==> src/rtl/trace_pkg.sv <==
// Shared types for the pc trace recorder: entry layout, serializer states, boot pc.
package trace_pkg;
  localparam logic [31:0] TRACE_RESET_PC = 32'h0040_0000;

  typedef struct packed {
    logic [31:0] pc;
    logic [31:0] inst;
  } trace_entry_t;

  typedef enum logic [1:0] {
    ST_IDLE      = 2'd0,
    ST_SEND_PC   = 2'd1,
    ST_SEND_INST = 2'd2
  } ser_state_t;
endpackage

==> src/rtl/trace_fifo.sv <==
// Single-clock FIFO with extra-MSB pointers; head entry is visible on rd_data without a read.
module trace_fifo #(
  parameter int WIDTH = 64,
  parameter int DEPTH = 16
) (
  input  logic                     clk_in,
  input  logic                     reset_n,
  input  logic                     wr_en,
  input  logic [WIDTH-1:0]         wr_data,
  input  logic                     rd_en,
  output logic [WIDTH-1:0]         rd_data,
  output logic                     full,
  output logic                     empty,
  output logic [$clog2(DEPTH):0]   count
);
  localparam int AW = $clog2(DEPTH);

  logic [WIDTH-1:0] r_mem [DEPTH];
  logic [AW:0]      r_wr_ptr;
  logic [AW:0]      r_rd_ptr;
  logic             w_wr;
  logic             w_rd;

  assign full    = (r_wr_ptr[AW] != r_rd_ptr[AW]) &&
                   (r_wr_ptr[AW-1:0] == r_rd_ptr[AW-1:0]);
  assign empty   = (r_wr_ptr == r_rd_ptr);
  assign count   = r_wr_ptr - r_rd_ptr;
  assign w_wr    = wr_en && !full;
  assign w_rd    = rd_en && !empty;
  assign rd_data = r_mem[r_rd_ptr[AW-1:0]];

  always_ff @(posedge clk_in) begin
    if (w_wr) r_mem[r_wr_ptr[AW-1:0]] <= wr_data;
  end

  always_ff @(posedge clk_in or negedge reset_n) begin
    if (!reset_n) begin
      r_wr_ptr <= '0;
      r_rd_ptr <= '0;
    end else begin
      if (w_wr) r_wr_ptr <= r_wr_ptr + 1'b1;
      if (w_rd) r_rd_ptr <= r_rd_ptr + 1'b1;
    end
  end
endmodule

==> src/rtl/pc_trace_buffer.sv <==
// Captures {pc, inst} on every pc change into a FIFO and drains it as a
// pc-word / inst-word valid/ready stream, counting events lost to a full FIFO.
module pc_trace_buffer
  import trace_pkg::*;
#(
  parameter int          DEPTH    = 16,
  parameter logic [31:0] RESET_PC = TRACE_RESET_PC,
  parameter int          CNT_W    = 16
) (
  input  logic                   clk_in,
  input  logic                   reset_n,
  input  logic                   trace_en,
  input  logic [31:0]            pc,
  input  logic [31:0]            inst,
  input  logic                   clr_ovf,
  output logic                   out_valid,
  input  logic                   out_ready,
  output logic [31:0]            out_data,
  output logic                   out_last,
  output logic                   ovf_flag,
  output logic [CNT_W-1:0]       drop_cnt,
  output logic [$clog2(DEPTH):0] level
);
  logic [31:0]  r_prev_pc;
  logic         r_ovf;
  logic [CNT_W-1:0] r_drop_cnt;
  trace_entry_t r_hold;
  ser_state_t   r_state;
  ser_state_t   w_state_nxt;

  logic         w_chg;
  logic         w_evt;
  logic         w_push;
  logic         w_drop;
  logic         w_load;
  logic         w_full;
  logic         w_empty;
  trace_entry_t w_wr_entry;
  trace_entry_t w_head;

  assign w_chg      = (pc != r_prev_pc);
  assign w_evt      = trace_en && w_chg;
  // full is the start-of-cycle occupancy, so a same-cycle pop never rescues the event
  assign w_push     = w_evt && !w_full;
  assign w_drop     = w_evt && w_full;
  assign w_wr_entry = '{pc: pc, inst: inst};

  trace_fifo #(.WIDTH(64), .DEPTH(DEPTH)) u_fifo (
    .clk_in  (clk_in),
    .reset_n (reset_n),
    .wr_en   (w_push),
    .wr_data (w_wr_entry),
    .rd_en   (w_load),
    .rd_data (w_head),
    .full    (w_full),
    .empty   (w_empty),
    .count   (level)
  );

  always_ff @(posedge clk_in or negedge reset_n) begin
    if (!reset_n) r_prev_pc <= RESET_PC;
    else if (w_chg) r_prev_pc <= pc;
  end

  always_ff @(posedge clk_in or negedge reset_n) begin
    if (!reset_n) begin
      r_ovf      <= 1'b0;
      r_drop_cnt <= '0;
    end else if (w_drop) begin
      r_ovf      <= 1'b1;
      if (clr_ovf)          r_drop_cnt <= CNT_W'(1);
      else if (!(&r_drop_cnt)) r_drop_cnt <= r_drop_cnt + CNT_W'(1);
    end else if (clr_ovf) begin
      r_ovf      <= 1'b0;
      r_drop_cnt <= '0;
    end
  end

  always_ff @(posedge clk_in or negedge reset_n) begin
    if (!reset_n) r_state <= ST_IDLE;
    else          r_state <= w_state_nxt;
  end

  always_comb begin
    w_state_nxt = r_state;
    w_load      = 1'b0;
    case (r_state)
      ST_IDLE: begin
        if (!w_empty) begin
          w_load      = 1'b1;
          w_state_nxt = ST_SEND_PC;
        end
      end
      ST_SEND_PC: begin
        if (out_ready) w_state_nxt = ST_SEND_INST;
      end
      ST_SEND_INST: begin
        if (out_ready) begin
          if (!w_empty) begin
            w_load      = 1'b1;
            w_state_nxt = ST_SEND_PC;
          end else begin
            w_state_nxt = ST_IDLE;
          end
        end
      end
      default: w_state_nxt = ST_IDLE;
    endcase
  end

  always_ff @(posedge clk_in or negedge reset_n) begin
    if (!reset_n)    r_hold <= '0;
    else if (w_load) r_hold <= w_head;
  end

  // In IDLE the last word sent was an inst word, so showing r_hold.inst holds out_data.
  assign out_valid = (r_state != ST_IDLE);
  assign out_data  = (r_state == ST_SEND_PC) ? r_hold.pc : r_hold.inst;
  assign out_last  = (r_state == ST_SEND_INST);
  assign ovf_flag  = r_ovf;
  assign drop_cnt  = r_drop_cnt;
endmodule

==> config.mk <==
export PLATFORM = ihp-sg13g2
export DESIGN_NAME = pc_trace_buffer
export DESIGN_NICKNAME = d
export VERILOG_FILES = /design/src/rtl/trace_pkg.sv /design/src/rtl/trace_fifo.sv /design/src/rtl/pc_trace_buffer.sv
export SDC_FILE = /design/constraint.sdc
export NUM_CORES = 1
export LEC_CHECK = 0
export BUFFER_PORTS_ARGS = -buffer_cell sg13g2_buf_2
export CAP_MARGIN = 20
export CORE_MARGIN = 22
export CORE_UTILIZATION = 41
export CTS_BUF_LIST = sg13g2_buf_8
export CTS_CLUSTER_SIZE = 5
export DETAILED_ROUTE_END_ITERATION = 12
export GPL_TIMING_DRIVEN = 0
export SETUP_SLACK_MARGIN = 0.3
export SLEW_MARGIN = 30
export SYNTH_ARGS = -nofsm -noshare
export SYNTH_HDL_FRONTEND = slang
export SYNTH_HIERARCHICAL = 1
export SYNTH_SLANG_ARGS = --single-unit
==> constraint.sdc <==
create_clock -name clk_in -period 2.3 [get_ports clk_in]
set_clock_uncertainty 0.1 [all_clocks]
set_input_delay 0.115 -clock clk_in [delete_from_list [all_inputs] [get_ports clk_in]]
set_output_delay 0.115 -clock clk_in [all_outputs]
set_load 0.02 [all_outputs]
# After elaboration in Yosys (flattened, before gate mapping)
# Memory sizes are Yosys's and may differ from the RTL's. A register that Yosys moved wholly into a read port is not among the register bits.
# Cells that the tools add are included.
[op_classes] mux=17 add_sub_neg=4 n_reduce_logical=15 eq_ne=10
[op_table] op="two-way mux 16 bit" n=4
[op_table] op="two-way mux 32 bit" n=1
[op_table] op="inequality test 32 bit" n=1
[op_table] op="adder 16 x 1 -> 16 bit, second input constant" n=1
[op_table] op="AND reduction 16 bit" n=1
[op_table] op="adder 5 x 1 -> 5 bit, second input constant" n=2
[op_table] op="inequality test 2 bit, second input constant" n=4
[op_table] op="two-way mux 1 bit" n=7
[op_table] op="logical AND 1 bit" n=6
[op_table] op="two-way mux 2 bit" n=3
[op_table] op="case mux 2 bit (3 select lines)" n=1
[op_table] op="== test 5 bit" n=1
[op_table] op="subtractor 5 bit" n=1
[op_table] op="== test 4 bit" n=1
[op_table] op="nonzero test 2 bit" n=2
[op_table] op="logical NOT 1 bit" n=3
[op_table] op="AND reduction 3 bit" n=1
[op_table] op="== test 2 x 1 -> 1 bit, second input constant" n=1
[op_table] op="== test 2 bit, second input constant" n=1
[op_table] op="logical NOT 2 bit" n=1
[op_table] op="case mux 1 bit (2 select lines)" n=1
[op_table] op="AND reduction 2 bit" n=1
[op_table] op="inequality test 1 bit" n=1
[word_totals] output_inout_bits=56 reg_bits=61 mem_count=1 inputBits=69 ramBits=1024
[mem_list] memory="u_fifo.r_mem" depth=16 width=64 rd=1 rd_clocked_by_memory_dff=1 write_ports=1 line_no="trace_fifo.sv:18" source="logic [WIDTH-1:0] r_mem [DEPTH];"

# Longest topological paths before layout
# Gate-level depths: netlist (run 1).
[depth] word_depth=7 ltp_mapped=15 depth_no_buf=10

# By module
# The synthesis (run 1) kept the hierarchy.
[modules_own_cells] module="trace_fifo" instances=1 cells_each=2780 seq_area_each_um2=50654.4 area_per_inst_um2=87595.6
[modules_own_cells] module="pc_trace_buffer" instances=1 cells_each=407 seq_area_each_um2=5633.7 area_per_inst_um2=9420.3

# Worst setup path before layout (run 1)
# No wires, ideal clock.
[synth_path] path_kind="register to register" from="reg u_fifo.r_wr_ptr[0]" to="mem u_fifo.r_mem[12][10]" path_slack_ns=0.307 t_arrival_ns=1.775 path_stages_with_launch=15 period_less_slack_ns=1.993 required_ns=2.082 setup_ns=0.118 path_cell_list="dfrbpq_1 buf_8 xor2_1 nor4_2 nand2b_2 buf_4 inv_1 nand2b_1 a21oi_1 inv_1 nor3_1 nand4_1 buf_8 buf_16 mux2_1"
[synth_between] elab_chain_cells=7
[synth_lines] element="from (decl)" line_no="trace_fifo.sv:19" source="logic [AW:0] r_wr_ptr;"
[synth_lines] element="from (signal assigned)" line_no="trace_fifo.sv:41" source="if (w_wr) r_wr_ptr <= r_wr_ptr + 1'b1;"
[synth_lines] element="== test 4 bit" line_no="trace_fifo.sv:25" source="(r_wr_ptr[AW-1:0] == r_rd_ptr[AW-1:0]);"
[synth_lines] element="logical AND 1 bit" line_no="trace_fifo.sv:24" source="assign full = (r_wr_ptr[AW] != r_rd_ptr[AW]) &&"
[synth_lines] element="net w_full" line_no="pc_trace_buffer.sv:36" source="logic w_full;"
[synth_lines] element="logical NOT 1 bit" line_no="pc_trace_buffer.sv:44" source="assign w_push = w_evt && !w_full;"
[synth_lines] element="logical AND 1 bit" line_no="pc_trace_buffer.sv:44"
[synth_lines] element="net w_push" line_no="pc_trace_buffer.sv:33" source="logic w_push;"
[synth_lines] element="logical AND 1 bit" line_no="trace_fifo.sv:28" source="assign w_wr = wr_en && !full;"
[synth_lines] element="two-way mux 1 bit" line_no="trace_fifo.sv:33" source="if (w_wr) r_mem[r_wr_ptr[AW-1:0]] <= wr_data;"
[synth_lines] element="two-way mux 1 bit (implied by the code)" line_no="trace_fifo.sv:33"
[synth_lines] element="to (decl)" line_no="trace_fifo.sv:18"
# The timed path passes the listed nets, and every way through them passes these cells.

# Worst setup path in the final report (run 1)
[layout_path] from="reg r_prev_pc[28]" to="reg r_drop_cnt[13] (netlist: drop_cnt[13])"
[layout_between] elab_chain_cells=5 elab_cells_between_ends=6
[layout_lines] element="from (decl)" line_no="pc_trace_buffer.sv:24" source="logic [31:0] r_prev_pc;"
[layout_lines] element="from (signal assigned)" line_no="pc_trace_buffer.sv:62" source="else if (w_chg) r_prev_pc <= pc;"
[layout_lines] element="inequality test 32 bit *" line_no="pc_trace_buffer.sv:41" source="assign w_chg = (pc != r_prev_pc);"
[layout_lines] element="logical AND 1 bit *" line_no="pc_trace_buffer.sv:42" source="assign w_evt = trace_en && w_chg;"
[layout_lines] element="logical AND 1 bit *" line_no="pc_trace_buffer.sv:45" source="assign w_drop = w_evt && w_full;"
[layout_lines] element="nonzero test 2 bit (no line)"
[layout_lines] element="AND reduction 2 bit (no line)"
[layout_lines] element="to (signal assigned)" line_no="pc_trace_buffer.sv:72" source="else if (!(&r_drop_cnt)) r_drop_cnt <= r_drop_cnt + CNT_W'(1);"
[layout_lines] element="to (decl)" line_no="pc_trace_buffer.sv:26" source="logic [CNT_W-1:0] r_drop_cnt;"
# Every way passes the cells marked *; elsewhere a longest branch is shown, timed or not.
# A chain may end at the register's enable or synchronous reset.

==> summary.md, run 1 <==
| Metric | Value |
|---|---|
| Status | complete, but fails checks |
| Failing checks | fanout limit, setup timing |
| Worst Tran Pin Value | 0.622 ns |
| Clk buf depth | 4 |
| Cell Area, Synth | 97000 um2 |
| RSZ-0062 raised after global routing | yes |
| Synth Flop Type | dfrbpq_1 |
| Slew HR | 75.2% |
| Max-fanout violation count | 1 |
| Final slew viol count | 0 |
| Min Tclk post-route | 2.60 ns |
| # H-tree levels | 6 |
| Kind of critical path | reg2reg |
| Drt drc | 0 |
| Synthesis-to-layout area growth | 31.0% |
| Crit start category | flip-flop |
| First DRT Iteration DRCs | 1563 |
| Nets | 5293 |
| Worst IR Drop VDD | 11.0 mV |
| R2R Setup Slk | -0.30 ns |
| Leakage | 8.00 uW |
| Slowest cell on the critical path | nand4_1 |
| Netlist cell types | 38 |
| Ant. Diodes | 0 |
| YS warnings | 4 |
| Clock net sink count | 1149 |
| Critical path origin | r_prev_pc[28]$_DFFE_PN0P_ |
| Overall routing resource usage | 9.95% |
| Cell with the most instances after synthesis | dfrbpq_1 |
| Initial antenna violation count | 4 |
| Endpoint type of the worst setup path | flip-flop |
| Vias/cell | 6.06 |
| Comb power frac | 31.7% |
| Final instance area | 127000 um2 |
| Register bit total from synthesis | 1149 |
| Pwr/cell area | 692 nW/um2 |
| Die area | 281000 um2 |
| Syn Area/Cell | 30.4 um2 |
| Placed wire-length estimate | 161000 um |
| Drt first pass iters | 5 |
| Setup WS post-layout | -0.304 ns |
| Critical Path AT | 2.84 ns |
| Internal Dissipation | 67300 uW |
| Most instantiated cells after synthesis | 1149 x dfrbpq_1, 1122 x mux2_1, 320 x mux4_1 |
| CTS clk-pin slew, worst paths | 0.03 ns |
| Final GP Congestion | 0.482 |
| Largest area contributor in the netlist | dfrbpq_1 |
| Remaining global-route overflow | 0 |
| Sw Pwr | 20600 uW |
| Number of global-route vias before repair | 34400 |
| Placed cell area | 107000 um2 |
| CTS tree | built |
| Crit path capture | drop_cnt[13]$_DFFE_PN0P_ |
| Largest net degree at the start of global routing | 17 |
| Sequential element share of the synthesized area | 58.0% |
| Row cnt | 128 |
| Global-route wire length before repair | 308000 um |
| Routed wire per std cell | 42.4 um |
| CP max stage delay | 0.43 ns |
| Fin util | 54.0% |
| TritonCTS Buffers | 311 |
| Clock share of power | 19.3% |
| Final setup fails | 754 |
| Count of buffers from port buffering | 91 |
| # Taps | 0 |
| Max cap viols | 0 |
| Sequential fraction of design power | 49.0% |
| Tightest Hold Check Type | in2reg |
| Fraction of layout cells with a size suffix above 1 | 17.2% |
| Main area contributors after synthesis | dfrbpq_1 58%, mux2_1 21%, mux4_1 13% |
| Crit-path most repeated cell | buf_1 |
| Top-area cell type share of the netlist area | 58.0% |
| Worst reg2reg endpoint | drop_cnt[13]$_DFFE_PN0P_ |
| Fmax | 0.384 GHz |
| Cells after Synth | 3187 |
| Core Region | 235000 um2 |
| Worst Path Max Fanout | 5 |
| RR Startpoint | r_prev_pc[28]$_DFFE_PN0P_ |
| R2R cell count | 19 |
| Final Hold Vio Count | 0 |
| Worst EP required | 2.54 ns |
| Final period util | 113% |
| CTS root buf | buf_8 |
| Starting Density | 41.2% |
| Crit path cell chain | xnor2_1, nand4_1, nor4_2, buf_1, buf_2, buf_2, buf_2, buf_1, buf_1, buf_1, buf_1, buf_1, buf_2, buf_8, nand2_2, buf_8, buf_1, and4_1, nor3_1 |
| Net Sw Frac | 23.5% |
| Die width | 530 um |
| Final wirelength | 223000 um |
| Chip height | 530 um |
| Routed Antenna Nets | 0 |
| Via count | 31800 |
| Io pins | 125 |
| Clock latency on the worst-skew pair | 0.50 ns |
## power groups by stage
stage               Clock [uW]  Combinational [uW]  Sequential, uW
CTS                      17000               27000           43000
finish                   17000               27800           43100
global placement             0               24200           43000
floorplan                    0               18200           41900
global route             17900               29400           43700
detailed placement           0               25300           43200
## routing by layer
layer	wire length [um]	global-route usage, %	share of wire, %
Metal5	16	0	0.0072
Metal4	4710	0.281	2.1
Metal3	104000	17.1	47
Metal2	114000	22.9	51
## flip-flops by register name, indices dropped and copies added (netlist names)
name             count
u_fifo/r_mem      1024
r_hold              64
r_prev_pc           32
drop_cnt            16
u_fifo/r_rd_ptr      5
u_fifo/r_wr_ptr      5
r_state              2
ovf_flag             1
## layout by cell type (no fill, tap or decap), types with 5 or more instances in the layout
cell,netlist,final
a21oi_1,16,13
a21oi_2,2,5
a221oi_1,8,8
and3_1,5,5
buf_1,212,450
buf_16,48,261
buf_2,38,174
buf_4,10,21
buf_8,67,421
dfrbpq_1,1149,1148
dlygate4sd3_1,0,86
inv_1,17,16
mux2_1,1122,1122
mux4_1,320,320
nand2_1,13,11
nand2b_1,8,8
nand3_1,21,21
nand4_1,19,19
nor2_1,9,8
nor2b_1,13,11
nor3_1,10,8
tiehi,1,1024
xnor2_1,42,42
xor2_1,9,9
## per-stage QoR
| stage | TNS, ns | power (uW) | setup slack, ns | instances | hold slack (ns) |
|---|---|---|---|---|---|
| 3_5_place_dp | -1166.12 | 68500 | -1.58 | 4585 | 0.151 |
| 2_1_floorplan | 0 | 60100 | 0.307 | 4210 | 0.0658 |
| 6_report | -59.49 | 87900 | -0.304 | 5249 | 0.108 |
| 5_1_grt | -298.79 | 91000 | -0.488 | 5249 | 0.00834 |
| 3_3_place_gp | -420.59 | 67300 | -0.532 | 4301 | 0.155 |
| 4_1_cts | -63.80 | 87000 | -0.248 | 5118 | 0.00131 |
## worst max-delay path, delay by kind of cell (launching register included)
kind	cells	cell delay, ns
xor gates and xnor gates	1	0.23
DFF	1	0.18
and+or+nand+nor	5	0.95
buffers and inverters	13	1.02
## worst min path at each step
stage | from | slack, ns | cells past startpoint | endpoint
after floorplan | pc[22] | 0.07 | 1 | r_prev_pc[22]$_DFFE_PN1P_
after global placement | pc[22] | 0.15 | 2 | r_prev_pc[22]$_DFFE_PN1P_
after detailed placement | pc[22] | 0.15 | 2 | r_prev_pc[22]$_DFFE_PN1P_
after CTS | reset_n | 0.001 | 2 | u_fifo/r_wr_ptr[2]$_DFFE_PN0P_
after global routing | pc[20] | 0.008 | 3 | r_prev_pc[20]$_DFFE_PN0P_
final | out_ready | 0.11 | 3 | r_state[0]$_DFFE_PN0P_
## layout make-up
cell class	count	area, um2
Tie cell	1024	7430
Fill cell	11400	108000
Timing Repair Buffer	701	13700
Inverter	17	111
Multi-Input combinational cell	1645	34900
Buffer	375	6690
Clock buffer	337	7950
Sequential cell	1149	56300
Clock inverter	1	5.44
## logic make-up after synthesis
family | synth area share (%)
xor+xnor | 0.763
mux | 33.6
compound gates | 0.361
flops | 58.0
buf+inv | 6.06
other cells | 0.00748
simple gates | 1.24
## repair_timing
item	CTS	global route
gates resized for setup	520	197
hold buffers	73	13
endpoints found under the setup margin	1141	1137
setup buffers	122	118
pin swaps	31	18
hold endpoints to repair	565	13
Power figures use the tool's default switching activity.
==> inputs of run 2 (changes only) <==
CORE_UTILIZATION = 25   (was 41)
==> summary.md, run 2 (synthesis gave the netlist of run 1 again) <==
| Metric | Value |
|---|---|
| Status | complete, but fails checks |
| Failing checks | fanout limit, setup timing |
| Top delay family on crit path | buffers and inverters |
| Max reg flops | 1024 (unchanged) |
| Fin util | 32.1% (-22 points) |
| Clk buf depth | 4 (unchanged) |
| Drt drc | 0 (unchanged) |
| WL Metal4 | 9280 um (+97%) |
| Crit start category | flip-flop |
| Slew HR | 77.9% (+2.7 points) |
| Net Sw Frac | 23.8% (+0.29 points) |
| Core Region | 386000 um2 (+64%) |
| Worst Tran Pin Value | 0.555 ns (-0.0669 ns) |
| Die width | 667 um (+26%) |
| # H-tree levels | 6 (unchanged) |
| Hold EP | r_prev_pc[22]$_DFFE_PN1P_ |
| Max cap viols | 0 (unchanged) |
| Leakage | 17.5 uW (+120%) |
| Fmax | 0.389 GHz (+1.4%) |
| Pwr/cell area | 712 nW/um2 (+2.8%) |
| Starting Density | 25.1% (-16 points) |
| TritonCTS Buffers | 311 (unchanged) |
| CP max stage delay | 0.31 ns (-0.12 ns) |
| Sw Pwr | 20900 uW (+1.5%) |
| Worst IR Drop VDD | 12.4 mV (+12%) |
| Vias/cell | 6.17 (+1.8%) |
| CTS clk-pin slew, worst paths | 0.03 ns (about the same) |
| Comb power frac | 31.8% (about the same) |
| Final slew viol count | 0 (unchanged) |
| Worst Path Max Fanout | 4 (-1) |
| First DRT Iteration DRCs | 1986 (+27%) |
| Global-route wire length before repair | 312000 um (+1.3%) |
| Hold path cells | 3 (unchanged) |
| CTS tree | built |
| Placed wire-length estimate | 169000 um (+5.0%) |
| Worst path bufs/invs | 15 (+2) |
| Initial antenna violation count | 14 (+10) |
| Number of global-route vias before repair | 34300 (-0.25%) |
| Most frequent cells in the layout | 1144 x dfrbpq_1, 1121 x mux2_1, 1024 x tiehi |
| # Taps | 0 (unchanged) |
| Tightest Hold Check Type | in2reg |
| Chip height | 667 um (+26%) |
| R2R Setup Slk | -0.11 ns (+0.19 ns) |
| Routed Antenna Nets | 0 (unchanged) |
| Kind of critical path | reg2out |
| Setup WS post-layout | -0.268 ns (+0.0361 ns) |
| Nets | 5238 (-1.0%) |
| Overall routing resource usage | 6.35% (-3.6 points) |
| Count of buffers from port buffering | 91 (unchanged) |
| Clock latency on the worst-skew pair | 0.49 ns (about the same) |
| Synthesis-to-layout area growth | 27.6% |
| Routed wire per std cell | 43.5 um (+2.5%) |
| Critical path origin | u_fifo/r_wr_ptr[1]$_DFFE_PN0P_ |
| Die area | 445000 um2 (+58%) |
| Remaining global-route overflow | 0 (unchanged) |
| Final wirelength | 226000 um (+1.5%) |
| Clock share of power | 19.3% (about the same) |
| Non-Filler Instances | 5198 (-0.97%) |
| Crit-path most repeated cell | buf_1 |
| Worst reg2reg endpoint | u_fifo/r_mem[2][29]$_DFFE_PP_ |
| Final period util | 112% (-1.6 points) |
| Min Hold Slack | 0.0709 ns (-0.0376 ns) |
| Final GP Congestion | 0.468 (-2.9%) |
| Min Tclk post-route | 2.57 ns (-0.0361 ns) |
| Worst EP required | 2.09 ns (-0.45 ns) |
| Hold Startpoint | pc[22] |
| Fraction of layout cells with a size suffix above 1 | 16.7% (-0.47 points) |
| Sequential fraction of design power | 48.9% (about the same) |
| Via count | 32100 (+0.81%) |
| Io pins | 125 (unchanged) |
| Crit path cell chain | buf_8, xor2_1, buf_1, buf_1, buf_2, buf_2, buf_2, buf_2, buf_1, buf_1, buf_1, buf_1, buf_1, buf_1, buf_2, xor2_1, buf_2 |
| Max-fanout violation count | 2 (+1) |
| Commonest non-fill, non-tap cell in the layout | dfrbpq_1 |
| Drt first pass iters | 5 (unchanged) |
| Power Total | 88100 uW (+0.21%) |
| Metal3 WL | 96100 um (-7.5%) |
| Slowest cell on the critical path | xor2_1 |
| Final Hold Vio Count | 0 (unchanged) |
| Internal Dissipation | 67100 uW (-0.19%) |
| Largest net degree at the start of global routing | 17 (unchanged) |
| Clock net sink count | 1149 (unchanged) |
| R2R cell count | 22 (+3) |
| DRT Metal2 WL | 121000 um (+5.7%) |
| RSZ-0062 raised after global routing | yes |
| Endpoint type of the worst setup path | primary output |
| RR Startpoint | u_fifo/r_wr_ptr[1]$_DFFE_PN0P_ |
| Placed Instances | 4585 (unchanged) |
| Final setup fails | 343 (-55%) |
| CTS root buf | buf_8 |
| Row cnt | 164 (+28%) |
| Critical Path AT | 2.35 ns (-0.49 ns) |
[run 2: changes by cell type in the layout (fill, tap and decap cells not counted), moves of 3 or more]
cell,delta
antennanp,+4
buf_1,-12
buf_16,-84
buf_2,+13
buf_4,+23
buf_8,+8
dfrbpq_1,-4
dfrbpq_2,+4
dlygate4sd3_1,-3
[run 2: how the worst max path moves through the flow]
stage | end | slack [ns] | cells past startpoint
floorplan | u_fifo/r_mem[12][10]$_DFFE_PP_ | 0.31 | 14
detailed placement | u_fifo/r_mem[13][45]$_DFFE_PP_ | -1.66 | 17
CTS | level[3] | -0.23 | 18
global placement | u_fifo/r_mem[13][43]$_DFFE_PP_ | -0.62 | 14
finish | level[1] | -0.27 | 17
global route | level[3] | -0.57 | 18
[run 2: layer usage]
| layer | up-vias | track usage (%) | share of wire [%] |
|---|---|---|---|
| Metal3 | 635 | 9.94 | 43 |
| Metal4 | 15 | 0.563 | 4.1 |
| Metal5 | - | 0 | 0.035 |
| Metal1 | 16100 | - | - |
| Metal2 | 15400 | 15.4 | 53 |
[run 2: through the flow]
stage	area [um2]	setup slack (ns)	setup TNS, ns
3_3_place_gp	105000	-0.621	-527.07
4_1_cts	120000	-0.233	-8.93
6_report	124000	-0.268	-11.11
5_1_grt	124000	-0.568	-101.55
3_5_place_dp	107000	-1.66	-1288.62
2_1_floorplan	104000	0.307	0
[run 2: power groups by stage]
stage	Clock, uW	Combinational [uW]	Sequential [uW]
4_1_cts	17000	27000	43100
3_3_place_gp	0	24600	42900
6_report	17000	28000	43100
3_5_place_dp	0	25600	43300
5_1_grt	17900	29700	43700
2_1_floorplan	0	18200	41900
[run 2: repair_timing]
item                        CTS  global route
hold buffers                 81             2
setup endpoints to repair  1147          1140
pin swaps                    28            19
resized for setup           366           267
setup buffers                96            92
hold endpoints to repair    609             2
[run 2: worst min-delay path, cell delays in order]
cell and delay [ns]:
dlygate4sd3_1 0.37, buf_2 0.11, inv_1 0.03
[run 2: area by class of cell]
cell class              count  area (um2)
plain buffers             375        6580
clock inverters             1        5.44
multi-input cells        1645       34900
clock buffers             337        7950
inverters                  17         129
fillers                 23600      262000
flip-flops and latches   1149       56300
repair buffers            646       10500
tie cells                1024        7430
diodes                      4        21.8
==> inputs of run 3 (changes only) <==
SYNTH_HIERARCHICAL = not set   (was 1)
==> summary.md, run 3 <==
| Metric | Value |
|---|---|
| CTS tree | built |
| Cell Area, Synth | 97500 um2 (+0.45%) |
| Number of global-route vias before repair | 34500 (+0.60%) |
| RSZ-0062 raised after global routing | yes |
| Synthesis-to-layout area growth | 28.3% |
| Placed wire-length estimate | 176000 um (+4.2%) |
| Fmax | 0.429 GHz (+10%) |
| Drt first pass iters | 5 (unchanged) |
| Pwr/cell area | 700 nW/um2 (-1.6%) |
| Netlist cell types | 35 (-7.9%) |
| Largest area contributor in the netlist | dfrbpq_1 |
| Final instance area | 125000 um2 (+1.0%) |
| Multi-input gate area | 35000 um2 (+0.25%) |
| Main area contributors after synthesis | dfrbpq_1 58%, mux2_1 21%, mux4_1 13% |
| Max reg flops | 1024 (unchanged) |
| Worst Tran Pin Value | 0.591 ns (+0.0361 ns) |
| Kind of critical path | in2reg |
| Final slew viol count | 0 (unchanged) |
| XOR/XNOR Fraction of Synth Area | 0.760% (-0.0035 points) |
| Worst IR Drop VDD | 13.0 mV (+4.8%) |
| Remaining global-route overflow | 0 (unchanged) |
| Final GP Congestion | 0.466 (-0.56%) |
| Row cnt | 164 (unchanged) |
| CTS root buf | buf_8 |
| Most instantiated cells after synthesis | 1149 x dfrbpq_1, 1125 x mux2_1, 320 x mux4_1 |
| FILL cells | 23600 (+0.055%) |
| First DRT Iteration DRCs | 1780 (-10%) |
| Cell with the most instances after synthesis | dfrbpq_1 |
| Via count | 32200 (+0.30%) |
| Sequential fraction of design power | 49.1% (+0.2 points) |
| Sequential Area | 56300 um2 (about the same) |
| Sw Pwr | 20600 uW (-1.4%) |
| Nets | 5226 (-0.23%) |
| Min Tclk post-route | 2.33 ns (-0.236 ns) |
| Io pins | 125 (unchanged) |
| WL Metal4 | 6620 um (-29%) |
| # H-tree levels | 6 (unchanged) |
| Synth Flop Type | dfrbpq_1 |
| Initial antenna violation count | 12 (-2) |
| Worst EP required | 2.55 ns (+0.46 ns) |
| Commonest non-fill, non-tap cell in the layout | dfrbpq_1 |
| Fraction of layout cells with a size suffix above 1 | 17.4% (+0.67 points) |
| Clock net sink count | 1149 (unchanged) |
| YS warnings | 1 (-3) |
| Tightest Hold Check Type | in2reg |
| Drt drc | 0 (unchanged) |
| Chip height | 668 um (+0.21%) |
| Crit start category | input pin |
| Syn Area/Cell | 30.4 um2 (-0.27%) |
| Failing checks | fanout limit, setup timing |
| Count of buffers from port buffering | 58 (-36%) |
| Min Hold Slack | 0.103 ns (+0.0321 ns) |
| Slew HR | 76.4% (-1.4 points) |
| # Taps | 0 (unchanged) |
| Worst Path Max Fanout | 8 (+4) |
| Max-fanout violation count | 1 (-1) |
| Setup WS post-layout | -0.0320 ns (+0.236 ns) |
| Status | complete, but fails checks |
| Critical Path AT | 2.58 ns (+0.23 ns) |
| Top-area cell type share of the netlist area | 57.8% (-0.26 points) |
| Simple-gate share of the synthesized area | 1.32% (+0.084 points) |
| TritonCTS Buffers | 312 (+0.32%) |
| Cells after Synth | 3210 (+0.72%) |
| Post-synthesis compound-gate area fraction | 0.279% (-0.082 points) |
| Routed Antenna Nets | 0 (unchanged) |
| Register bit total from synthesis | 1149 (unchanged) |
| Setup_tns | -0.238 ns (+10.87 ns) |
| Max cap viols | 0 (unchanged) |
| Mux contribution to synthesized area | 33.5% (-0.096 points) |
| Die width | 668 um (+0.21%) |
| Core Region | 387000 um2 (+0.23%) |
| Clk buf depth | 4 (unchanged) |
| Final period util | 101% (-10 points) |
| Placed cell area | 108000 um2 (+0.35%) |
| Clock share of power | 19.6% (+0.3 points) |
| Power Total | 87500 uW (-0.62%) |
| Sequential element share of the synthesized area | 57.8% (-0.26 points) |
| Net Sw Frac | 23.6% (-0.18 points) |
| Starting Density | 25.2% (+0.056 points) |
| Most frequent cells in the layout | 1149 x dfrbpq_1, 1117 x mux2_1, 1024 x tiehi |
| Comb power frac | 31.3% (-0.5 points) |
| Final setup fails | 25 (-93%) |
| Final wirelength | 233000 um (+3.2%) |
| Main combinational cell family by area after synthesis | multiplexers |
| Largest net degree at the start of global routing | 17 (unchanged) |
| Internal Dissipation | 66900 uW (-0.39%) |
| Vias/cell | 6.20 (+0.52%) |
| Leakage | 17.5 uW (+0.10%) |
| CTS clk-pin slew, worst paths | 0.03 ns (about the same) |
| Endpoint type of the worst setup path | flip-flop |
| Metal3 WL | 106000 um (+10%) |
| Final Hold Vio Count | 0 (unchanged) |
| DRT Metal2 WL | 120000 um (-0.15%) |
| Overall routing resource usage | 6.48% (+0.13 points) |
| Routed wire per std cell | 45.0 um (+3.4%) |
| Global-route wire length before repair | 317000 um (+1.8%) |
| Clock latency on the worst-skew pair | 0.49 ns (about the same) |
| Die area | 447000 um2 (+0.42%) |
==> run 3: changes by cell type after synthesis, moves of 3 or more <==
cell | before | now
buf_4 | 10 | 42
xnor2_1 | 42 | 11
xor2_1 | 9 | 40
a21oi_1 | 16 | 3
nand3_1 | 21 | 9
nor4_1 | 1 | 11
or4_1 | 0 | 8
or2_1 | 1 | 6
a221oi_1 | 8 | 12
nor2_1 | 9 | 13
nor3_1 | 10 | 6
and2_1 | 4 | 7
mux2_1 | 1122 | 1125
nor2b_1 | 13 | 10
==> run 3: final timing paths <==
path                       slack [ns]  cells past startpoint                        endpoint                 startpoint
setup / recovery                -0.03                     18   u_fifo.r_mem[0][29]$_DFFE_PP_                     pc[29]
max in group asynchronous        0.87                      5         drop_cnt[8]$_DFFE_PN0P_                    reset_n
hold reg to reg                  0.21                      2            ovf_flag$_DFFE_PN0P_       ovf_flag$_DFFE_PN0P_
hold / removal                   0.10                      3  u_fifo.r_mem[12][38]$_DFFE_PP_                      pc[6]
min in group asynchronous        0.13                      2       r_prev_pc[30]$_DFFE_PN0P_                    reset_n
setup reg to reg                 0.03                     15   u_fifo.r_mem[0][29]$_DFFE_PP_  r_prev_pc[24]$_DFFE_PN0P_
==> run 3: power groups by stage <==
stage	clock network [uW]	registers (uW)	logic, uW
after floorplan	0	41700	18200
after global placement	0	42800	24300
after detailed placement	0	43200	25200
after CTS	17100	42900	26100
after global routing	18000	43600	29000
final	17100	43000	27400
==> run 3: area by class of cell <==
class	instances	share of cell area (%)
Antenna cell	4	0.0174
Buffer	403	5.91
Clock buffer	338	6.37
Clock inverter	2	0.0102
Inverter	15	0.0667
Multi-Input combinational cell	1642	28.0
Sequential cell	1149	45.0
Tie cell	1024	5.94
Timing Repair Buffer	610	8.71
==> run 3: per-layer routing <==
layer   global-route usage (%)  part of all wire, %
Metal5                  0.0180                 0.16
Metal4                   0.255                  2.8
Metal3                    11.0                   45
Metal2                    15.0                   52
==> run 3: cell families (layout without fill, tap and decap cells) <==
kind of cell,after synthesis,in the layout
XOR/XNOR,51,51
buffers and inverters,418,1368
multiplexers,1445,1445
AND/OR/NAND/NOR,124,124
AO/OA/AOI/OAI,22,22
flip-flops,1149,1149
other,1,1028
==> run 3: critical path, cell delays in order <==
cell and delay, ns:
buf_4 0.07, dlygate4sd3_1 0.44, buf_1 0.30, xor2_1 0.13
nor4_1 0.15, nand4_1 0.14, buf_4 0.14, or2_1 0.13
buf_8 0.09, buf_16 0.07, buf_16 0.07, nand4_1 0.07
buf_2 0.13, buf_16 0.08, buf_16 0.09, buf_8 0.09
buf_8 0.09, mux2_1 0.17
==> run 3: repair_timing <==
action                                 in CTS  in global routing
hold buffers                               74                  0
pin swaps                                  20                 31
endpoints found under the hold margin     518                  0
cloned                                      0                  0
resized for setup                         365                346
setup endpoints to repair                1149               1104
setup buffers                              44                117
==> run 3: through the flow <==
step / utilization (%) / setup slack (ns) / cells
2_1_floorplan: - / 0.628 / 4233
3_3_place_gp: 27.2 / -0.584 / 4291
3_5_place_dp: 27.8 / -2.09 / 4608
4_1_cts: 30.9 / 0.0750 / 5066
5_1_grt: 32.3 / -0.0838 / 5183
6_report: 32.3 / -0.0320 / 5187
